This run uses the ASAP7 PDK with modified .lib files. The gates' delay, capacitance and power values were changed, so the results differ from those of the original ASAP7. The other PDK files (.lef, .gds, wire RC) are unchanged.

`config.mk`:
```
export PLATFORM = asap7
export DESIGN_NAME = bit_count_arbiter_flat
export DESIGN_NICKNAME = d
export VERILOG_FILES = /design/src/rtl/bit_count_arbiter_pkg.sv /design/src/rtl/bit_count_arbiter_if.sv /design/src/rtl/bit_counter.sv /design/src/rtl/bit_count_arbiter.sv /design/src/flat_wrapper.sv
export SDC_FILE = /design/constraint.sdc
export NUM_CORES = 1
export LEC_CHECK = 0
export BUFFER_PORTS_ARGS = -buffer_cell BUFx4_ASAP7_75t_R
export CAP_MARGIN = 30
export CELL_PAD_IN_SITES_DETAIL_PLACEMENT = 0
export CELL_PAD_IN_SITES_GLOBAL_PLACEMENT = 1
export CORE_ASPECT_RATIO = 0.5
export CORE_MARGIN = 1.5
export CORE_UTILIZATION = 43
export CORNER = WC
export DETAILED_ROUTE_END_ITERATION = 7
export HOLD_SLACK_MARGIN = 3.0
export PLACE_DENSITY = 0.95
export SLEW_MARGIN = 30
export SYNTH_ARGS = -nofsm -noshare
export SYNTH_HDL_FRONTEND = slang
export SYNTH_SLANG_ARGS = --single-unit
export WC_NLDM_LIB_FILES = /design/modified/asap7sc7p5t_AO_RVT_SS_nldm_211120.lib /design/modified/asap7sc7p5t_INVBUF_RVT_SS_nldm_220122.lib /design/modified/asap7sc7p5t_OA_RVT_SS_nldm_211120.lib /design/modified/asap7sc7p5t_SIMPLE_RVT_SS_nldm_211120.lib /design/modified/asap7sc7p5t_SEQ_RVT_SS_nldm_220123.lib
```
`constraint.sdc`:
```
# times in ps, capacitances in fF
create_clock -name clk -period 800 [get_ports clk]
set_input_delay 40 -clock clk [delete_from_list [all_inputs] [get_ports clk]]
set_output_delay 40 -clock clk [all_outputs]
set_load 2 [all_outputs]
```
`src/rtl/bit_count_arbiter_pkg.sv`:
```
// Shared types and defaults for the round-robin bit-count arbiter.
package bit_count_arbiter_pkg;

    localparam int unsigned DefaultNReq  = 4;
    localparam int unsigned DefaultWidth = 8;

    typedef enum logic [1:0] {
        StIdle,
        StLoad,
        StRun,
        StAck
    } state_e;

endpackage

```
`src/rtl/bit_count_arbiter_if.sv`:
```
// Request/acknowledge bundle between the requesters and the arbiter.
interface bit_count_arbiter_if #(
    parameter int unsigned N_REQ = bit_count_arbiter_pkg::DefaultNReq,
    parameter int unsigned WIDTH = bit_count_arbiter_pkg::DefaultWidth
);
    localparam int unsigned IdW  = (N_REQ > 1) ? $clog2(N_REQ) : 1;
    localparam int unsigned CntW = $clog2(WIDTH + 1);

    logic [N_REQ-1:0]            req;
    logic [N_REQ-1:0][WIDTH-1:0] num;
    logic [N_REQ-1:0]            ack;
    logic [CntW-1:0]             result;
    logic                        busy;
    logic [IdW-1:0]              grant_id;

    modport master (output req, output num, input ack, input result, input busy,
                    input grant_id);
    modport slave  (input req, input num, output ack, output result, output busy,
                    output grant_id);
endinterface

```
`src/rtl/bit_counter.sv`:
```
// Serial popcount: captures num while start is low, then shifts one bit per cycle.
module bit_counter #(
    parameter int unsigned WIDTH = bit_count_arbiter_pkg::DefaultWidth,
    localparam int unsigned CntW = $clog2(WIDTH + 1)
) (
    input  logic             clk,
    input  logic             reset,
    input  logic [WIDTH-1:0] num,
    input  logic             start,
    output logic [CntW-1:0]  result,
    output logic             done
);

    logic [WIDTH-1:0] shift_q, shift_d;
    logic [CntW-1:0]  cnt_q, cnt_d;
    logic [CntW-1:0]  step_q, step_d;
    logic             done_q, done_d;

    always_comb begin
        shift_d = shift_q;
        cnt_d   = cnt_q;
        step_d  = step_q;
        done_d  = done_q;
        if (!start) begin
            shift_d = num;
            cnt_d   = '0;
            step_d  = '0;
            done_d  = 1'b0;
        end else if (!done_q) begin
            cnt_d   = cnt_q + CntW'(shift_q[0]);
            shift_d = shift_q >> 1;
            step_d  = step_q + 1'b1;
            // done rises on the edge that consumes the last operand bit
            if (step_q == CntW'(WIDTH - 1)) begin
                done_d = 1'b1;
            end
        end
    end

    always_ff @(posedge clk) begin
        if (reset) begin
            shift_q <= '0;
            cnt_q   <= '0;
            step_q  <= '0;
            done_q  <= 1'b0;
        end else begin
            shift_q <= shift_d;
            cnt_q   <= cnt_d;
            step_q  <= step_d;
            done_q  <= done_d;
        end
    end

    assign result = cnt_q;
    assign done   = done_q;

endmodule

```
`src/rtl/bit_count_arbiter.sv`:
```
// Round-robin arbiter sharing one serial bit counter among N_REQ requesters.
module bit_count_arbiter
    import bit_count_arbiter_pkg::*;
#(
    parameter int unsigned N_REQ = DefaultNReq,
    parameter int unsigned WIDTH = DefaultWidth
) (
    input logic                clk,
    input logic                reset,
    bit_count_arbiter_if.slave bus
);

    localparam int unsigned IdW  = (N_REQ > 1) ? $clog2(N_REQ) : 1;
    localparam int unsigned CntW = $clog2(WIDTH + 1);

    state_e           state_q, state_d;
    logic [IdW-1:0]   grant_q, grant_d;
    logic [IdW-1:0]   rr_q, rr_d;
    logic [IdW-1:0]   pick;
    logic             found;
    int unsigned      idx;
    logic             cnt_start;
    logic [WIDTH-1:0] cnt_num;
    logic [CntW-1:0]  cnt_result;
    logic             cnt_done;

    bit_counter #(
        .WIDTH (WIDTH)
    ) u_bit_counter (
        .clk    (clk),
        .reset  (reset),
        .num    (cnt_num),
        .start  (cnt_start),
        .result (cnt_result),
        .done   (cnt_done)
    );

    // First pending request at or after rr_q, wrapping.
    always_comb begin
        found = 1'b0;
        pick  = rr_q;
        idx   = 0;
        for (int unsigned i = 0; i < N_REQ; i++) begin
            idx = (int'(rr_q) + i) % N_REQ;
            if (!found && bus.req[idx]) begin
                found = 1'b1;
                pick  = IdW'(idx);
            end
        end
    end

    always_comb begin
        state_d    = state_q;
        grant_d    = grant_q;
        rr_d       = rr_q;
        cnt_start  = 1'b0;
        cnt_num    = '0;
        bus.ack    = '0;
        bus.result = '0;
        unique case (state_q)
            StIdle: begin
                if (found) begin
                    grant_d = pick;
                    state_d = StLoad;
                end
            end
            StLoad: begin
                cnt_num = bus.num[grant_q];
                state_d = StRun;
            end
            StRun: begin
                cnt_start = 1'b1;
                if (cnt_done) begin
                    state_d = StAck;
                end
            end
            StAck: begin
                bus.ack[grant_q] = 1'b1;
                bus.result       = cnt_result;
                rr_d    = (grant_q == IdW'(N_REQ - 1)) ? '0 : grant_q + 1'b1;
                state_d = StIdle;
            end
            default: state_d = StIdle;
        endcase
    end

    always_ff @(posedge clk) begin
        if (reset) begin
            state_q <= StIdle;
            grant_q <= '0;
            rr_q    <= '0;
        end else begin
            state_q <= state_d;
            grant_q <= grant_d;
            rr_q    <= rr_d;
        end
    end

    assign bus.busy     = (state_q != StIdle);
    assign bus.grant_id = grant_q;

endmodule

```
`src/flat_wrapper.sv`:
```
// flat-port wrapper written by rule: the top's interface ports become plain ports
module bit_count_arbiter_flat import bit_count_arbiter_pkg::*;
#(
    parameter int unsigned N_REQ = DefaultNReq,
    parameter int unsigned WIDTH = DefaultWidth
)
  (clk, reset, bus_req, bus_num, bus_ack, bus_result, bus_busy, bus_grant_id);
  bit_count_arbiter_if #(.N_REQ(N_REQ), .WIDTH(WIDTH)) bus_i ();
  input logic clk;
  input logic reset;
  input wire logic [$bits(bus_i.req)-1:0] bus_req;
  input wire logic [$bits(bus_i.num)-1:0] bus_num;
  output wire logic [$bits(bus_i.ack)-1:0] bus_ack;
  output wire logic [$bits(bus_i.result)-1:0] bus_result;
  output wire logic [$bits(bus_i.busy)-1:0] bus_busy;
  output wire logic [$bits(bus_i.grant_id)-1:0] bus_grant_id;
  assign bus_i.req = bus_req;
  assign bus_i.num = bus_num;
  assign bus_ack = bus_i.ack;
  assign bus_result = bus_i.result;
  assign bus_busy = bus_i.busy;
  assign bus_grant_id = bus_i.grant_id;
  bit_count_arbiter #(.N_REQ(N_REQ), .WIDTH(WIDTH)) u_core (.clk(clk), .reset(reset), .bus(bus_i));
endmodule
```
`asap7_excerpts/config.mk`:
```
# Some lines of asap7/config.mk
# A value set with ?= is a default, which the design's own settings replace.
export DONT_USE_CELLS          = *x1p*_ASAP7* *xp*_ASAP7*
export DONT_USE_CELLS          += SDF* ICG*
export IO_PLACER_H             ?= M4
export IO_PLACER_V             ?= M5
export MIN_ROUTING_LAYER       ?= M2
export MIN_CLK_ROUTING_LAYER   ?= M4
export MAX_ROUTING_LAYER       ?= M7
```
`asap7_excerpts/tech.lef`:
```
# Some lines of asap7/lef/asap7_tech_1x_201209.lef
LAYER M1
  TYPE ROUTING ;
  DIRECTION VERTICAL ;
  PITCH 0.036 ;
  WIDTH 0.018 ;
END M1
LAYER M2
  TYPE ROUTING ;
  DIRECTION HORIZONTAL ;
  WIDTH 0.018 ;
  PITCH 0.045 0.036 ;
END M2
LAYER M3
  TYPE ROUTING ;
  DIRECTION VERTICAL ;
  PITCH 0.036 ;
  WIDTH 0.018 ;
END M3
LAYER M4
  TYPE ROUTING ;
  DIRECTION HORIZONTAL ;
  PITCH 0.048 ;
  WIDTH 0.024 ;
END M4
LAYER M5
  TYPE ROUTING ;
  DIRECTION VERTICAL ;
  PITCH 0.048 ;
  WIDTH 0.024 ;
END M5
LAYER M6
  TYPE ROUTING ;
  DIRECTION HORIZONTAL ;
  PITCH 0.064 ;
  WIDTH 0.032 ;
END M6
LAYER M7
  TYPE ROUTING ;
  DIRECTION VERTICAL ;
  PITCH 0.064 ;
  WIDTH 0.032 ;
  TYPE ROUTING ;
  DIRECTION VERTICAL ;
END M7
# Some lines of asap7/lef/asap7sc7p5t_28_R_1x_220121a.lef
SITE asap7sc7p5t
  CLASS CORE ;
  SIZE 0.054 BY 0.270 ;
END asap7sc7p5t
```
`asap7_excerpts/setRC.tcl`:
```
# Some lines of asap7/setRC.tcl
# kohm/um and fF/um, for estimates until the routed wires are extracted.
set_layer_rc -layer M2 -resistance 4.62311E-02 -capacitance 1.84542E-01
set_layer_rc -layer M3 -resistance 3.63251E-02 -capacitance 1.53955E-01
set_layer_rc -layer M4 -resistance 2.03083E-02 -capacitance 1.89434E-01
set_layer_rc -layer M5 -resistance 1.93005E-02 -capacitance 1.71593E-01
set_layer_rc -layer M6 -resistance 1.18619E-02 -capacitance 1.76146E-01
set_layer_rc -layer M7 -resistance 1.25311E-02 -capacitance 1.47030E-01
set_wire_rc -signal -resistance 3.23151E-02 -capacitance 1.73323E-01
set_wire_rc -clock -resistance 5.13971E-02 -capacitance 1.44549E-01
```
`asap7_excerpts/modified/cells.lib`:
```
/* modified .lib: these are not the original PDK's values */
/* An excerpt, not the whole library; the values are the modified ones that the flow read. It holds,
   for a selection of cell families, the type with the most instances after synthesis (run 1). It
   also covers part of the worst setup path after layout (run 1). Some of that path's arcs have
   their delay table, with only the index points near the path's slews and loads. The other tables
   are samples, cut to their first index points. All files have the units and conditions of the
   first. Everything else is left out. */
/* /design/modified/asap7sc7p5t_AO_RVT_SS_nldm_211120.lib (modified) */
library (asap7sc7p5t_AO_RVT_SS_nldm_211120) {
  delay_model : table_lookup;
  capacitive_load_unit (1,ff);
  leakage_power_unit : "1pW";
  time_unit : "1ps";
  voltage_unit : "1V";
  input_threshold_pct_fall : 50;
  input_threshold_pct_rise : 50;
  nom_voltage : 0.63;
  output_threshold_pct_fall : 50;
  output_threshold_pct_rise : 50;
  slew_lower_threshold_pct_fall : 10;
  slew_lower_threshold_pct_rise : 10;
  slew_upper_threshold_pct_fall : 90;
  slew_upper_threshold_pct_rise : 90;
  lu_table_template (delay_template_7x7_x1) {
    variable_1 : input_net_transition;
    variable_2 : total_output_net_capacitance;
  }
  cell (AO21x1_ASAP7_75t_R) {
    area : 0.08748;
    leakage_power () {
      value : 1994.46;
    }
    pin (Y) {
      direction : output;
      function : "(A1 * A2) + (B)";
      timing () {
        related_pin : "A1";
        timing_sense : positive_unate;
        timing_type : combinational;
        cell_rise (delay_template_7x7_x1) {
          index_1 ("5, 10, 20");
          index_2 ("0.72, 1.44");
          values ( \
            "21.5868, 26.1803", \
            "22.6914, 27.2877", \
            "24.828, 29.3942" \
          );
        }
      }
    }
    pin (A1) {
      direction : input;
      capacitance : 0.43733;
    }
    pin (A2) {
      direction : input;
      capacitance : 0.449014;
    }
    pin (B) {
      direction : input;
      capacitance : 0.44977;
    }
  }
}
/* /design/modified/asap7sc7p5t_INVBUF_RVT_SS_nldm_220122.lib (modified) */
library (asap7sc7p5t_INVBUF_RVT_SS_nldm_211120) {
  lu_table_template (delay_template_7x7_x1) {
    variable_1 : input_net_transition;
    variable_2 : total_output_net_capacitance;
  }
  cell (BUFx2_ASAP7_75t_R) {
    area : 0.0729;
    leakage_power () {
      value : 3224.89;
    }
    pin (Y) {
      direction : output;
      function : "A";
    }
    pin (A) {
      direction : input;
      capacitance : 0.54702;
    }
  }
  cell (BUFx4_ASAP7_75t_R) {
    area : 0.10206;
    pin (Y) {
      direction : output;
      function : "A";
      timing () {
        related_pin : "A";
        timing_sense : positive_unate;
        timing_type : combinational;
        cell_fall (delay_template_7x7_x1) {
          index_1 ("10, 20, 40");
          index_2 ("2.88, 5.76");
          values ( \
            "48.3787, 54.8718", \
            "52.4727, 58.9777", \
            "61.2088, 67.6448" \
          );
        }
      }
    }
    pin (A) {
      direction : input;
      capacitance : 0.552296;
    }
  }
  cell (INVx1_ASAP7_75t_R) {
    area : 0.04374;
    leakage_power () {
      value : 707.158;
    }
    pin (Y) {
      direction : output;
      function : "!A";
      timing () {
        related_pin : "A";
        timing_sense : negative_unate;
        timing_type : combinational;
        cell_rise (delay_template_7x7_x1) {
          index_1 ("160, 320");
          index_2 ("1.44, 2.88, 5.76");
          values ( \
            "56.9546, 80.1044, 114.503", \
            "75.212, 106.632, 155.081" \
          );
        }
      }
    }
    pin (A) {
      direction : input;
      capacitance : 0.434075;
    }
  }
}
/* /design/modified/asap7sc7p5t_OA_RVT_SS_nldm_211120.lib (modified) */
library (asap7sc7p5t_OA_RVT_SS_nldm_211120) {
  lu_table_template (delay_template_7x7_x1) {
    variable_1 : input_net_transition;
    variable_2 : total_output_net_capacitance;
  }
  power_lut_template (power_template_7x7_x1) {
    variable_1 : input_transition_time;
    variable_2 : total_output_net_capacitance;
  }
  cell (OA211x2_ASAP7_75t_R) {
    area : 0.11664;
    leakage_power () {
      value : 2918.14;
    }
    pin (Y) {
      direction : output;
      function : "(A1 * B * C) + (A2 * B * C)";
      timing () {
        related_pin : "A1";
        timing_sense : positive_unate;
        timing_type : combinational;
        cell_rise (delay_template_7x7_x1) {
          index_1 ("5, 10, 20");
          index_2 ("1.44, 2.88, 5.76");
          values ( \
            "28.3754, 33.2688, 41.4599", \
            "29.4161, 34.2974, 42.4984", \
            "31.637, 36.5327, 44.7193" \
          );
        }
      }
      internal_power () {
        related_pin : "C";
        when : "(!A1 * A2 * B)";
        rise_power (power_template_7x7_x1) {
          index_1 ("5, 10, 20");
          index_2 ("1.44, 2.88, 5.76");
          values ( \
            "0.187465, 0.192378, 0.199363", \
            "0.186584, 0.191511, 0.198561", \
            "0.185032, 0.19035, 0.197301" \
          );
        }
      }
    }
    pin (A1) {
      direction : input;
      capacitance : 0.447993;
    }
    pin (A2) {
      direction : input;
      capacitance : 0.476589;
    }
    pin (B) {
      direction : input;
      capacitance : 0.361293;
    }
    pin (C) {
      direction : input;
      capacitance : 0.371404;
    }
  }
}
/* /design/modified/asap7sc7p5t_SIMPLE_RVT_SS_nldm_211120.lib (modified) */
library (asap7sc7p5t_SIMPLE_RVT_SS_nldm_211120) {
  lu_table_template (delay_template_7x7_x1) {
    variable_1 : input_net_transition;
    variable_2 : total_output_net_capacitance;
  }
  power_lut_template (power_template_7x7_x1) {
    variable_1 : input_transition_time;
    variable_2 : total_output_net_capacitance;
  }
  cell (AND3x1_ASAP7_75t_R) {
    area : 0.08748;
    leakage_power () {
      value : 2442.64;
    }
    pin (Y) {
      direction : output;
      function : "(A * B * C)";
      timing () {
        related_pin : "A";
        timing_sense : positive_unate;
        timing_type : combinational;
        cell_rise (delay_template_7x7_x1) {
          index_1 ("5, 10");
          index_2 ("0.72, 1.44");
          values ( \
            "21.3596, 25.2452", \
            "22.1658, 26.0286" \
          );
        }
      }
    }
    pin (A) {
      direction : input;
      capacitance : 0.619995;
    }
    pin (B) {
      direction : input;
      capacitance : 0.57758;
    }
    pin (C) {
      direction : input;
      capacitance : 0.576688;
    }
  }
  cell (NAND2x1_ASAP7_75t_R) {
    area : 0.08748;
    leakage_power () {
      value : 1172.88;
    }
    pin (Y) {
      direction : output;
      function : "(!A) + (!B)";
      timing () {
        related_pin : "A";
        timing_sense : negative_unate;
        timing_type : combinational;
        cell_rise (delay_template_7x7_x1) {
          index_1 ("5, 10, 20");
          index_2 ("0.72, 1.44");
          values ( \
            "9.66157, 12.7251", \
            "10.7228, 13.8127", \
            "13.0062, 16.0773" \
          );
        }
      }
      internal_power () {
        related_pin : "B";
        rise_power (power_template_7x7_x1) {
          index_1 ("5, 10");
          index_2 ("0.72, 1.44");
          values ( \
            "0.187349, 0.193209", \
            "0.179655, 0.186992" \
          );
        }
      }
    }
    pin (A) {
      direction : input;
      capacitance : 0.702923;
    }
    pin (B) {
      direction : input;
      capacitance : 0.702577;
    }
  }
  cell (NOR2x1_ASAP7_75t_R) {
    area : 0.08748;
    leakage_power () {
      value : 1555.41;
    }
    pin (Y) {
      direction : output;
      function : "(!A * !B)";
      timing () {
        related_pin : "A";
        timing_sense : negative_unate;
        timing_type : combinational;
        cell_fall (delay_template_7x7_x1) {
          index_1 ("40, 80, 160, 320");
          index_2 ("0.72, 1.44, 2.88");
          values ( \
            "18.6904, 22.3925, 28.4086", \
            "25.74, 30.7158, 38.8651", \
            "35.8015, 42.6669, 54.1293", \
            "50.5346, 59.8189, 75.3977" \
          );
        }
      }
    }
    pin (A) {
      direction : input;
      capacitance : 0.723958;
    }
    pin (B) {
      direction : input;
      capacitance : 0.735854;
    }
  }
  cell (OR3x1_ASAP7_75t_R) {
    area : 0.08748;
    leakage_power () {
      value : 1634.37;
    }
    pin (Y) {
      direction : output;
      function : "(A) + (B) + (C)";
      timing () {
        related_pin : "A";
        timing_sense : positive_unate;
        timing_type : combinational;
        cell_rise (delay_template_7x7_x1) {
          index_1 ("5, 10, 20");
          index_2 ("0.72, 1.44, 2.88");
          values ( \
            "16.1707, 20.2673, 28.1172", \
            "17.6366, 21.7534, 29.6403", \
            "20.5602, 24.6551, 32.4524" \
          );
        }
      }
    }
    pin (A) {
      direction : input;
      capacitance : 0.450327;
    }
    pin (B) {
      direction : input;
      capacitance : 0.41894;
    }
    pin (C) {
      direction : input;
      capacitance : 0.419368;
    }
  }
  cell (XNOR2x2_ASAP7_75t_R) {
    area : 0.16038;
    leakage_power () {
      value : 5215.14;
    }
    pin (Y) {
      direction : output;
      function : "(A * B) + (!A * !B)";
      timing () {
        related_pin : "A";
        timing_sense : positive_unate;
        timing_type : combinational;
        when : "B";
        cell_rise (delay_template_7x7_x1) {
          index_1 ("5, 10");
          index_2 ("1.44, 2.88, 5.76");
          values ( \
            "24.4917, 29.0116, 36.8213", \
            "25.5081, 30.0297, 37.8401" \
          );
        }
      }
    }
    pin (A) {
      direction : input;
      capacitance : 0.974366;
    }
    pin (B) {
      direction : input;
      capacitance : 0.927494;
    }
  }
}
/* /design/modified/asap7sc7p5t_SEQ_RVT_SS_nldm_220123.lib (modified) */
library (asap7sc7p5t_SEQ_RVT_SS_nldm_220123) {
  lu_table_template (delay_template_7x7) {
    variable_1 : input_net_transition;
    variable_2 : total_output_net_capacitance;
  }
  power_lut_template (passive_power_template_7x1) {
    variable_1 : input_transition_time;
  }
  cell (DFFHQNx1_ASAP7_75t_R) {
    area : 0.2916;
    leakage_power () {
      value : 3903.82;
    }
    pin (QN) {
      direction : output;
      function : "IQN";
    }
    pin (CLK) {
      direction : input;
      capacitance : 0.401974;
      internal_power () {
        when : "(!D * !QN)";
        fall_power (passive_power_template_7x1) {
          index_1 ("5, 10");
          values ( \
            "0.52351, 0.521071" \
          );
        }
      }
    }
    pin (D) {
      direction : input;
      capacitance : 0.472253;
    }
    ff (IQN,IQNN) {
      clocked_on : "CLK";
      next_state : "!D";
    }
  }
  cell (DFFHQNx3_ASAP7_75t_R) {
    area : 0.32076;
    pin (QN) {
      direction : output;
      function : "IQN";
      timing () {
        related_pin : "CLK";
        timing_sense : non_unate;
        timing_type : rising_edge;
        cell_fall (delay_template_7x7) {
          index_1 ("40, 80, 160");
          index_2 ("11.52, 23.04, 46.08, 92.16");
          values ( \
            "190.744, 224.586, 279.541, 377.366", \
            "204.104, 237.906, 292.903, 390.731", \
            "222.88, 256.683, 311.691, 409.52" \
          );
        }
      }
    }
    pin (CLK) {
      direction : input;
      capacitance : 0.402727;
    }
    pin (D) {
      direction : input;
      capacitance : 0.472536;
    }
    ff (IQN,IQNN) {
      clocked_on : "CLK";
      next_state : "!D";
    }
  }
}
```
Results with the modified .lib:
# --- Yosys cells after proc, flatten, opt, wreduce, memory -nomap -nowiden ---
# Index checks and enable logic that the tools add are counted.
classes:
  eq_ne: 8
  bitwise_logic: 1
  magnitude_cmp: 6
  reduce_logical: 12
  muxes: 31
  addsub: 6
op_table:
  columns: ["op", "n"]
  rows:
  - ["two-way mux 8 bit", 4]
  - ["binary-select mux 8 bit (select 2 bit)", 1]
  - ["< comparator 2 x 3 -> 1 bit, second input constant", 5]
  - ["two-way mux 1 bit", 12]
  - ["two-way mux 2 bit", 6]
  - ["binary-select mux 1 bit (select 2 bit)", 4]
  - ["two-way mux 4 bit", 2]
  - ["one-hot mux 2 bit (4 select lines)", 1]
  - ["== test 2 bit, second input constant", 3]
  - ["adder 2 x 1 -> 2 bit, second input constant", 2]
  - ["adder 2 bit, second input constant", 2]
  - ["adder 4 x 1 -> 4 bit", 1]
  - ["adder 4 x 1 -> 4 bit, second input constant", 1]
  - ["== test 4 x 3 -> 1 bit, second input constant", 1]
  - ["logical AND 1 bit", 4]
  - ["!= test 2 bit, second input constant", 2]
  - ["AND reduction 2 bit", 2]
  - ["zero test 1 bit", 3]
  - ["demux 1 bit (select 2 bit)", 1]
  - ["== test 2 x 1 -> 1 bit, second input constant", 1]
  - [">= comparator 2 x 1 -> 1 bit, second input constant", 1]
  - ["zero test 2 bit", 1]
  - ["!= test 2 x 1 -> 1 bit, second input constant", 1]
  - ["nonzero test 2 bit", 1]
  - ["2 further kinds", 2]
totals:
  reg_bits: 23
  in_bits: 38
  output_inout_bits: 11
  wordCells: 71

# --- Depth between registers and ports, before layout ---
# Gate-level depths: netlist (run 1).
logic_depth:
  word_depth: 14
  depth_mapped: 7
  depth_no_buf: 5

# --- Hierarchy ---
# A second synthesis (run 1) with hierarchy kept.
hier_totals:
  hier_cells: 216
  hier_area_um2: 24.932
modules_own_cells:
  columns: ["mod", "cells_each", "n_inst", "area_per_inst_um2", "seq_area_each_um2"]
  rows:
  - ["bit_count_arbiter", 130, 1, 13.399, 1.750]
  - ["bit_counter", 86, 1, 11.533, 4.957]

# --- Worst setup path before layout (run 1) ---
# OpenSTA, ideal clock, no wires.
synth_timing:
  path_kind: "reg-to-reg"
  startpoint: "reg u_core.grant_q[1] (netlist: u_core.bus.grant_id[1])"
  endpoint: "reg u_core.u_bit_counter.shift_q[0]"
  path_stages_with_launch: 7
  slack_ps: 446.3
  path_buffers: 2
  arrival_ps: 319.2
  period_less_slack_ps: 353.7
  setup_ps: 34.6
  t_required_ps: 765.4
  cell_sequence: "DFFHQNx1 -> BUFx12f -> BUFx4f -> OA211x2 -> OR3x1 -> AO221x1 -> INVx2"
synth_between:
  elab_chain_cells: 4
synth_rtl:
  columns: ["element", "line_no", "source"]
  rows:
  - ["from (decl)", "bit_count_arbiter.sv:17", "logic [IdW-1:0] grant_q, grant_d;"]
  - ["from (signal assigned)", "bit_count_arbiter.sv:94", "grant_q <= grant_d;"]
  - ["binary-select mux 8 bit (select 2 bit)", "bit_count_arbiter.sv:68", "cnt_num = bus.num[grant_q];"]
  - ["two-way mux 8 bit (implied by the code)", "bit_count_arbiter.sv:68", null]
  - ["two-way mux 8 bit", "bit_count_arbiter.sv:60", "unique case (state_q)"]
  - ["two-way mux 8 bit", "bit_counter.sv:24", "if (!start) begin"]
  - ["to (signal assigned)", "bit_counter.sv:47", "shift_q <= shift_d;"]
  - ["to (decl)", "bit_counter.sv:14", "logic [WIDTH-1:0] shift_q, shift_d;"]
# Every way passes these cells. The select of a mux whose other input is x is not followed.
# A chain may end at the register's enable or synchronous reset.

# --- Final worst setup path (run 1) ---
layout_timing:
  startpoint: "reg u_core.grant_q[1] (netlist: u_core.bus.grant_id[1])"
  endpoint: "out bus_ack[1]"
layout_between:
  elab_chain_cells: 5
  elab_cells_between_ends: 6
  classes_between: "order compare (2); mux (3); reduce/logical (1)"
layout_rtl:
  columns: ["element", "line_no", "source"]
  rows:
  - ["< comparator 2 x 3 -> 1 bit (implied by the code) / >= comparator 2 x 1 -> 1 bit (equally long branches)", "bit_count_arbiter.sv:78", "bus.ack[grant_q] = 1'b1;"]
  - ["logical AND 1 bit (implied by the code)", "bit_count_arbiter.sv:78", null]
  - ["two-way mux 1 bit (implied by the code)", "bit_count_arbiter.sv:78", null]
  - ["demux 1 bit (select 2 bit) (*)", "bit_count_arbiter.sv:78", null]
  - ["two-way mux 4 bit (*)", "bit_count_arbiter.sv:60", null]
  - ["to (decl)", "flat_wrapper.sv:13", "output wire logic [$bits(bus_i.ack)-1:0] bus_ack;"]
# Every way passes the cells marked *; elsewhere a longest branch is shown, timed or not.

# --- Cells and area after synthesis (run 1), for the excerpt's cell types ---
synth_cell_usage:
  columns: ["cell_type", "n", "area_um2"]
  rows:
  - ["INVx1", 29, 1.268]
  - ["DFFHQNx1", 23, 6.707]
  - ["NAND2x1", 23, 2.012]
  - ["OA211x2", 19, 2.216]
  - ["OR3x1", 13, 1.137]
  - ["AO21x1", 12, 1.050]
  - ["AND3x1", 9, 0.787]
  - ["NOR2x1", 9, 0.787]
  - ["BUFx2", 4, 0.292]
  - ["XNOR2x2", 2, 0.321]
  - ["other types (18)", 52, 6.153]
  - ["total", 195, 22.730]

# --- Worst setup path after layout (run 1), arc by arc ---
# Extracted parasitics: loads include the wires, and delays are computed at the effective capacitance, not at the whole load.
layout_launch:
  path_kind: "reg-to-output"
  launch_clock_arrival_ps: 86.2
layout_path_arcs:
  columns: ["cell_type", "arc", "edges", "input_wire_delay_ps", "input_transition_ps", "fanout", "load_cap_fF", "cell_delay_ps", "out_arrival_ps"]
  rows:
  - ["DFFHQNx3", "CLK to QN", "rise to fall", 0.0, 70.3, 37, 24.53, 237.4, 323.5]
  - ["INVx1", "A to Y", "fall to rise", 2.5, 161.3, 3, 2.01, 66.2, 392.3]
  - ["NOR2x1", "A to Y", "rise to fall", 0.1, 84.6, 1, 0.62, 25.6, 418.0]
  - ["BUFx4", "A to Y", "fall to fall", 0.0, 23.7, 1, 2.26, 52.6, 470.7]
layout_capture:
  arrival_ps: 470.9
  t_required_ps: 760.0
  slack_ps: 289.1

Results with the modified .lib:
==> run metrics, run 1 <==
Pre-antenna DRT Iters=4; grt total ovfl=0; Core Util, Final=56.4%; # clock sinks=23; NetSw=0.0191 mW; post-synthesis xor/xnor area fraction=2.82%; H-Tree Depth=1; via count=1,839; Die Y=8.14 µm; Switching Fraction=24.1%; CP arrival=471 ps; Total Routing Usage GR=5.14%; WL final=466 µm; Buffers on Ports=48; compound-cell area share of the yosys netlist=26.0%; sequential area share after synthesis=29.5%; Starting Density=45.6%; Crit path max-delay family=flip-flops; Slowest-stage cell, CP=DFFHQNx3; endpoints failing hold=0; slowest cell delay on critical path=237 ps; # diodes=0; post-route minimum period=511 ps; GPL Wtd Cong=0.503; Finish-stage setup viols=0; RSZ-0062 raised after global routing=no; critical path required time=760 ps; post-synthesis cell count=195; crit path max fanout=37; adder-cell area share of the yosys netlist=0%; Syn Std Cell Area=22.7 µm²; total die area=108 µm²; Clk network pwr share=19.3%; Fillers=265; Synth area leader=DFFHQNx1; DR vias/cell=6.62; crit share post-route=63.9%; Crit Path Class=reg -> out; Seq cells post-synth=23; synth top area cells=DFFHQNx1 30%, OA211x2 9.7%, NAND2x1 8.9%; post-route setup slack=289 ps; Worst setup SP type=flip-flop; CTS Buffer Depth=2; largest family of logic cells by synthesized area=simple AND/OR/NAND/NOR gates; Net Count, Synth=233; Skew-Pair Late Insertion Delay=86 ps; Fin Setup TNS=0 ps; DRC Markers=0; final setup skew=9.56 ps; fin. max-slew vios=0; Seq pwr share=47.9%; syn_area_per_cell=0.117 µm²; io pins=49; Post-DP HPWL=385 µm; Area Growth Syn to Fin=23.7%; dpl ws=372 ps; first-pass GRT wire length=755 µm; Netlist cell types=28; remaining antenna violation count=0; DR iter-0 viols=45; Gate power share=32.8%; simple-gate share of the synthesized area=28.2%; Peak VDD IR=1.06 mV; max-capacitance violation count=0; CP cell instances=INVx1, NOR2x1, BUFx4; DIE WIDTH=13.3 µm; area share of the largest cell type after synthesis=29.5%; CP Buf/Inv Count=2; Min-Delay Path Class=in -> reg; CTS tree=built; Placed Cells=269; Clock transition at path regs=70 ps; Cell Int Power=0.0596 mW; LEAKAGE=501 nW; fraction of layout cells with a size suffix above 1=40.9%; final net count=281; clock root cell=BUFx2; drt wl/cell=1.68 µm; total CTS buffers=3; relative slew slack=41.1%; site row count=18; largest net degree at the start of global routing=38; Slew @ Worst Pin=188 ps; number of global-route vias before repair=1,751; Crit. End Element=output pin; pwr dens=2810 nW/µm²; Ys Warns=1; status=finished, final reports clean; non-filler instance count after layout=278; f_max=1960 MHz; area of the core=49.9 µm²
stage by stage:
step	cell area, µm²	hold slack, ps	total power, mW
floorplan	22.7	49.4	0.0600
global placement	27.4	82.5	0.0647
detailed placement	27.4	82.2	0.0648
CTS	28.1	6.34	0.0791
global route	28.1	3.51	0.0816
finish	28.1	9.13	0.0791
flip-flops by register name (all words and copies together) (netlist names):
name	count
u_core.state_q	2
u_core.u_bit_counter.done	1
u_core.u_bit_counter.result	4
u_core.u_bit_counter.shift_q	8
u_core.rr_q	2
u_core.bus.grant_id	2
u_core.u_bit_counter.step_q	4
worst paths after layout:
check | start | to | slack [ps] | cells past startpoint
worst max-delay path | u_core.bus.grant_id[1] | bus_ack[1] | 289 | 3
worst min-delay path | bus_num[7] | u_core.u_bit_counter.shift_q[7] | 9 | 5
worst max register to register | u_core.u_bit_counter.done | u_core.u_bit_counter.result[3] | 369 | 5
worst min register to register | u_core.u_bit_counter.shift_q[7] | u_core.u_bit_counter.shift_q[7] | 98 | 2
cells in the mapped netlist:
cell type / n
OA33x2: 1
NAND2x1: 23
AO21x1: 12
AOI211x1: 1
NOR2x1: 9
XOR2x2: 2
NOR3x1: 1
BUFx4f: 2
OAI21x1: 3
OR2x2: 4
BUFx12f: 2
AND4x1: 2
AOI21x1: 3
OA21x2: 2
BUFx2: 4
DFFHQNx1: 23
AND2x2: 3
AOI221x1: 2
XNOR2x2: 2
INVx2: 8
OA211x2: 19
OR3x1: 13
AO221x1: 7
OR4x1: 7
INVx1: 29
AND3x1: 9
BUFx6f: 1
BUFx5: 1
metal layers:
metal	track usage, %	wire, µm
M2	10.9	175
M3	9.28	205
M4	2.31	40
M5	2.92	44
M6	0	0
M7	0	0
power groups by stage:
stage	Sequential (mW)	Combinational (mW)	Clock (mW)
finish	0.0379	0.0260	0.0153
global route	0.0382	0.0270	0.0164
CTS	0.0378	0.0260	0.0153
detailed placement	0.0391	0.0256	0
global placement	0.0391	0.0256	0
floorplan	0.0367	0.0233	0
cell families (layout without fill, tap and decap cells):
logic type	count (synthesis)	count (layout)
and+or+nand+nor	71	71
AOI/OAI and AO/OA	50	50
buffers and inverters	47	94
DFF	23	23
xor gates and xnor gates	4	4
worst reg2reg max path: cells and delay by family, from the launching register on:
family / cells / stage delay [ps]
buffers and inverters: 1 / 82
xor gates and xnor gates: 1 / 39
and+or+nand+nor: 3 / 126
DFF: 1 / 171
layout by cell type (no fill, tap or decap), types with 9 or more instances in the layout:
cell | netlist | layout
NOR2x1 | 9 | 9
AND3x1 | 9 | 9
OR3x1 | 13 | 13
DFFHQNx1 | 23 | 22
NAND2x1 | 23 | 23
INVx1 | 29 | 29
AO21x1 | 12 | 12
OA211x2 | 19 | 19
BUFx4 | 0 | 48
cell type report:
class / count / area [µm²] / area share [%]
timing repair buffer: 53 / 5.26 / 18.7
multi-input combinational: 125 / 13.0 / 46.1
tap: 36 / 1.05 / 3.73
sequential: 23 / 6.74 / 24.0
inverter: 37 / 1.74 / 6.17
clock buffer: 4 / 0.365 / 1.30
timing repair:
item                      4_1_cts  5_1_grt
hold buffers                    4        1
hold endpoints to repair       11        1
gates resized for setup         0        0
setup buffers                   0        0
(Power assumes the default switching activity.)
==> run 2, diff against run 1 <==
CORE_UTILIZATION = 36   (was 43)
PLACE_DENSITY = 0.87   (was 0.95)
clock period = 410 ps   (was 800 ps; I/O delays follow)
Results with the modified .lib:
==> run 2 against run 1 <==
Clock power up 130%. Largest cell class unchanged. Clock skew down 5.0 ps. Global-route usage down 0.11 points. Register-to-register slack worse by 360 ps. Critical endpoint is now u_core.u_bit_counter.shift_q[7]. Die area up 13%.
==> run metrics, run 2 (same netlist as run 1, synthesis figures left out) <==
status=finished, final reports clean (unchanged); crit share post-route=97.5%; Worst setup SP type=flip-flop (unchanged); Reg area=6.72 µm² (was 6.74 µm²); Buffers on Ports=48 (unchanged); CTS Buffer Depth=2 (unchanged); Clock transition at path regs=42 ps (was 70 ps); Pre-antenna DRT Iters=4 (unchanged); post-route setup slack=10.2 ps (was 289 ps); DR iter-0 viols=32 (was 45); hold path start=bus_req[3] (was bus_num[7]); final net count=295 (was 281); drt wl/cell=1.67 µm (was 1.68 µm); Area Growth Syn to Fin=29.6% (was 23.7%); remaining antenna violation count=0 (unchanged); # diodes=0 (unchanged); RSZ-0062 raised after global routing=yes (was no); io pins=49 (unchanged); CP Launch Point=u_core.bus.grant_id[0] (was u_core.bus.grant_id[1]); DR vias/cell=6.61 (was 6.62); number of global-route vias before repair=1,844 (was 1,751); dpl ws=27.0 ps (was 372 ps); Peak VDD IR=3.15 mV (was 1.06 mV); Post-DP HPWL=401 µm (was 385 µm); H-Tree Depth=1 (unchanged); DIE WIDTH=14.2 µm (was 13.3 µm); area of the multi-input gates=13.0 µm² (unchanged); clock root cell=BUFx4 (was BUFx2); worst r2r src=u_core.bus.grant_id[0] (was u_core.u_bit_counter.done); Die Y=8.62 µm (was 8.14 µm); Total Routing Usage GR=5.03% (was 5.14%); commonest non-fill, non-tap cell in the layout=BUFx4 (unchanged); Slew @ Worst Pin=112 ps (was 188 ps); first-pass GRT wire length=830 µm (was 755 µm); endpoints failing hold=0 (unchanged); GPL Wtd Cong=0.515 (was 0.503); relative slew slack=64.8% (was 41.1%); Finish-stage setup viols=0 (unchanged); Fillers=314 (was 265); LEAKAGE=540 nW (was 501 nW); total die area=123 µm² (was 108 µm²); Crit Path Class=reg -> reg (was reg -> out); Starting Density=37.7% (was 45.6%); site row count=20 (was 18); Skew-Pair Late Insertion Delay=90 ps (was 86 ps); crit path max fanout=9 (was 37); Most flops, register=u_core.u_bit_counter.shift_q (unchanged); via count=1,956 (was 1,839); Crit. End Element=flip-flop (was output pin); WL final=495 µm (was 466 µm); Fin Setup TNS=0 ps (unchanged); critical path required time=482 ps (was 760 ps); f_max=2500 MHz; # clock sinks=23 (unchanged); fin. max-slew vios=0 (unchanged); area of the core=60.4 µm² (was 49.9 µm²); wl on M2=188 µm (was 175 µm); largest net degree at the start of global routing=22 (was 38); most frequent cells in the layout=50 x BUFx4, 29 x INVx1, 23 x NAND2x1 (was 48 x BUFx4, 29 x INVx1, 23 x NAND2x1); non-filler instance count after layout=296 (was 278); final setup skew=4.52 ps (was 9.56 ps); fraction of layout cells with a size suffix above 1=44.1% (was 40.9%); pwr dens=5620 nW/µm² (was 2810 nW/µm²); Min-Delay Path Class=in -> reg (unchanged); DRC Markers=0 (unchanged); wire length on M4=40 µm (unchanged); max-capacitance violation count=0 (unchanged); grt total ovfl=0 (unchanged); CTS tree=built (unchanged); total CTS buffers=3 (unchanged); routed wl M3=231 µm (was 205 µm); Largest register FFs=8 (unchanged); Placed Cells=279 (was 269); CP arrival=472 ps (was 471 ps); post-route minimum period=400 ps
## run 2: changes by cell type in the layout (fill, tap and decap cells not counted)
cell      previous run  this run
BUFx3                0         3
DFFHQNx2             0         1
BUFx2                8        15
BUFx4               48        50
BUFx4f               0         1
BUFx6f               1         2
DFFHQNx3             1         0
## run 2: critical path, cell delays in order (launching register included)
cell and delay, ps:
DFFHQNx1 111, BUFx2 59, INVx2 40, OA211x2 50
BUFx2 33, OA33x2 41, BUFx2 35, NOR2x1 11
## run 2: cell type report
class,count,area share (%)
timing repair buffer,67,21.8
sequential,23,22.8
tap,40,3.96
multi-input combinational,125,44.0
inverter,37,5.89
clock buffer,4,1.53
## run 2: timing repair
action,in CTS,in global routing
pin swaps,0,1
hold buffers,8,0
resized for setup,1,3
endpoints found under the hold margin,12,0
setup buffers,2,4
setup endpoints to repair,5,6
## run 2: final timing paths
check	end	slack (ps)	cells after the start
min reg2reg	u_core.u_bit_counter.result[2]	103	2
max	u_core.u_bit_counter.shift_q[7]	10	7
max reg2reg	u_core.u_bit_counter.shift_q[7]	10	7
min	u_core.bus.grant_id[1]	3	4
## run 2: metal layers
| metal | vias up | part of all wire (%) | track usage [%] |
|---|---|---|---|
| M1 | 791 | - | - |
| M2 | 1007 | 38 | 11.2 |
| M3 | 116 | 47 | 9.34 |
| M4 | 42 | 8.1 | 1.84 |
| M5 | 0 | 7.1 | 2.35 |
| M6 | 0 | 0 | 0 |
| M7 | - | 0 | 0 |
## run 2: through the flow
step | area, µm² | util (%) | hold WS, ps | power (mW)
6_report | 29.5 | 48.8 | 2.64 | 0.166
3_5_place_dp | 28.0 | 46.4 | 63.9 | 0.128
4_1_cts | 29.2 | 48.4 | 3.25 | 0.165
2_1_floorplan | 22.7 | - | 29.9 | 0.117
5_1_grt | 29.5 | 48.8 | 4.24 | 0.171
3_3_place_gp | 28.0 | 46.4 | 63.7 | 0.128
## run 2: power breakdown
part | switching [mW] | internal, mW | total, mW
sequential | 0.00269 | 0.0663 | 0.0691
clock | 0.0151 | 0.0205 | 0.0356
combinational | 0.0207 | 0.0398 | 0.0609
total | 0.0384 | 0.127 | 0.166
==> run 3, diff against run 2 <==
CORE_UTILIZATION = 37   (was 36)
HOLD_SLACK_MARGIN = unset   (was 3.0)
PLACE_DENSITY = 0.88   (was 0.87)
SYNTH_HIERARCHICAL = 1   (was unset)
SYNTH_MINIMUM_KEEP_SIZE = 0   (was unset)
Results with the modified .lib:
==> run 3 against run 2 <==
Hold slack lost 0.83 ps. Routed wire length grew 1.2%. Non-clock buffer count decreased by 7. Sequential power rose by 1%. Power is 3.7% higher. Flip-flop and latch count unchanged. Fmax about the same. Area after synthesis rose by 9.7%. Combinational power grew 8.4%. Critical path depth decreased by 4. Clock power hardly changed. Critical endpoint is now bus_ack[1]. Largest cell class unchanged.
==> run metrics, run 3 <==
compound-cell area share of the yosys netlist=22.6% (was 26.0%); wire length on M4=39 µm (was 40 µm); wl on M2=178 µm (was 188 µm); total CTS buffers=3 (unchanged); adder-cell area share of the yosys netlist=0% (unchanged); largest family of logic cells by synthesized area=simple AND/OR/NAND/NOR gates (unchanged); final net count=303 (was 295); DR iter-0 viols=23 (was 32); DIE WIDTH=14.6 µm (was 14.2 µm); # clock sinks=23 (unchanged); Netlist cell types=29 (was 28); remaining antenna violation count=0 (unchanged); Skew-Pair Late Insertion Delay=90 ps (about the same); H-Tree Depth=1 (unchanged); post-route minimum period=400 ps (about the same); RSZ-0062 raised after global routing=no (was yes); grt total ovfl=0 (unchanged); Die Y=8.80 µm (was 8.62 µm); Post-DP HPWL=409 µm (was 401 µm); Seq cells post-synth=23 (unchanged); Clock transition at path regs=42 ps (about the same); post-synthesis xor/xnor area fraction=3.27% (was 2.82%); Pre-antenna DRT Iters=2 (was 4); top cells by count, synth=33 x AND2x2, 26 x AO21x1, 23 x DFFHQNx1 (was 29 x INVx1, 23 x DFFHQNx1, 23 x NAND2x1); Net Count, Synth=254 (was 233); CTS tree=built (unchanged); clock root cell=BUFx4 (unchanged); synth top area cells=DFFHQNx1 27%, AND2x2 12%, AO21x1 9.1% (was DFFHQNx1 30%, OA211x2 9.7%, NAND2x1 8.9%); crit share post-route=97.5% (about the same); relative slew slack=63.1% (was 64.8%); Largest register FFs=8 (unchanged); io pins=49 (unchanged); Syn Std Cell Area=24.9 µm² (was 22.7 µm²); fin. max-slew vios=0 (unchanged); commonest non-fill, non-tap cell in the layout=BUFx4 (unchanged); critical path required time=390 ps (was 482 ps); # diodes=0 (unchanged); Crit. End Element=output pin (was flip-flop); CTS Buffer Depth=2 (unchanged); Reg area=6.72 µm² (unchanged); Buffers on Ports=48 (unchanged); most frequent cells in the layout=50 x BUFx4, 33 x AND2x2, 26 x AO21x1 (was 50 x BUFx4, 29 x INVx1, 23 x NAND2x1); area of the multi-input gates=14.9 µm² (was 13.0 µm²); WL final=501 µm (was 495 µm); site row count=21 (was 20); final setup skew=4.63 ps (was 4.52 ps); most common cell in the netlist=AND2x2 (was INVx1); area share of the largest cell type after synthesis=26.9% (was 29.5%); first-pass GRT wire length=815 µm (was 830 µm); CP arrival=379 ps (was 472 ps); Crit Path Class=reg -> out (was reg -> reg); Final Hold Slack=1.81 ps (was 2.64 ps); Starting Density=38.1% (was 37.7%); area of the core=65.5 µm² (was 60.4 µm²); Area Growth Syn to Fin=22.0% (was 29.6%); Worst setup SP type=flip-flop (unchanged); drt wl/cell=1.64 µm (was 1.67 µm); Peak VDD IR=1.72 mV (was 3.15 mV); f_max=2500 MHz (about the same); number of global-route vias before repair=1,846 (was 1,844); status=finished, final reports clean (unchanged); dpl ws=36.6 ps (was 27.0 ps); max-capacitance violation count=0 (unchanged); syn_area_per_cell=0.115 µm² (was 0.117 µm²); top routing layer in use=M5 (unchanged); post-synthesis cell count=216 (was 195); simple-gate share of the synthesized area=33.9% (was 28.2%); sequential area share after synthesis=26.9% (was 29.5%); GPL Wtd Cong=0.508 (was 0.515); DR vias/cell=6.46 (was 6.61); Fin Setup TNS=0 ps (unchanged); non-filler instance count after layout=306 (was 296); DRC Markers=0 (unchanged); ys async rst share=0% (unchanged); Slew @ Worst Pin=118 ps (was 112 ps); Finish-stage setup viols=0 (unchanged); fraction of layout cells with a size suffix above 1=54.2% (was 44.1%); Placed Cells=295 (was 279); post-route setup slack=10.2 ps (about the same); Most flops, register=u_core/u_bit_counter/shift_q (was u_core.u_bit_counter.shift_q); via count=1,978 (was 1,956); endpoints failing hold=0 (unchanged); pwr dens=5640 nW/µm² (was 5620 nW/µm²); Core Util, Final=46.4% (was 48.8%); LEAKAGE=629 nW (was 540 nW); crit path max fanout=19 (was 9); total die area=129 µm² (was 123 µm²); r2r setup slk=38 ps (was 10 ps); Min-Delay Path Class=in -> reg (unchanged); routed wl M3=236 µm (was 231 µm); Post-synth top flop=DFFHQNx1 (unchanged); largest net degree at the start of global routing=20 (was 22); Fillers=346 (was 314); Ys Warns=34 (was 1); Synth area leader=DFFHQNx1 (unchanged); Total Routing Usage GR=4.79% (was 5.03%)
-- run 3: changes by cell type in the layout (fill, tap and decap cells not counted), moves of 5 or more --
cell	delta
INVx1	-10
AO21x1	+14
BUFx2	-5
AO221x1	-7
OR2x2	+6
AND2x2	+30
NAND2x1	-12
-- run 3: logic make-up after synthesis --
family	Yosys count
DFF	23
xor gates and xnor gates	5
and+or+nand+nor	92
buffers and inverters	41
AOI/OAI and AO/OA	55
-- run 3: final cells by class --
| class | count | area share [%] |
|---|---|---|
| Sequential cell | 23 | 22.1 |
| Timing Repair Buffer | 60 | 19.3 |
| Inverter | 25 | 4.07 |
| Clock buffer | 4 | 1.49 |
| Tap cell | 42 | 4.03 |
| Multi-Input combinational cell | 152 | 49.0 |
-- run 3: repair_timing --
action | CTS | global route
endpoints found under the hold margin | 13 | 0
setup buffers | 1 | 3
hold buffers | 4 | 0
resized for setup | 3 | 3
endpoints found under the setup margin | 5 | 7
pin swaps | 0 | 0
-- run 3: path summary, 6_finish.rpt --
check	startpoint	end	cells past startpoint
worst max-delay path	u_core/bus.grant_id[1]	bus_ack[1]	3
worst min register to register	u_core/u_bit_counter/step_q[2]	u_core/u_bit_counter/step_q[2]	2
worst min-delay path	bus_req[2]	u_core/bus.grant_id[0]	5
worst max register to register	u_core/bus.grant_id[1]	u_core/u_bit_counter/shift_q[2]	7
-- run 3: per-stage QoR --
step                total power [mW]  instance area, µm²
floorplan                      0.128                24.9
global placement               0.136                29.4
detailed placement             0.136                29.4
CTS                            0.171                30.2
global route                   0.176                30.4
finish                         0.172                30.4
-- run 3: routing by layer --
metal	GRT usage (%)	vias to the layer above
M3	9.55	103
M5	2.73	0
M1	-	821
M2	9.69	1011
M7	0	-
M4	1.46	43
M6	0	0
-- run 3: critical path, stage by stage, from the launching register on --
cell and delay [ps]:
DFFHQNx1 149, INVx4 61, NOR2x1 26, BUFx4 53
-- run 3: report_power, final --
| part | switching [mW] | internal (mW) |
|---|---|---|
| Sequential | 0.00343 | 0.0663 |
| Clock | 0.0153 | 0.0205 |
| Combinational | 0.0201 | 0.0453 |
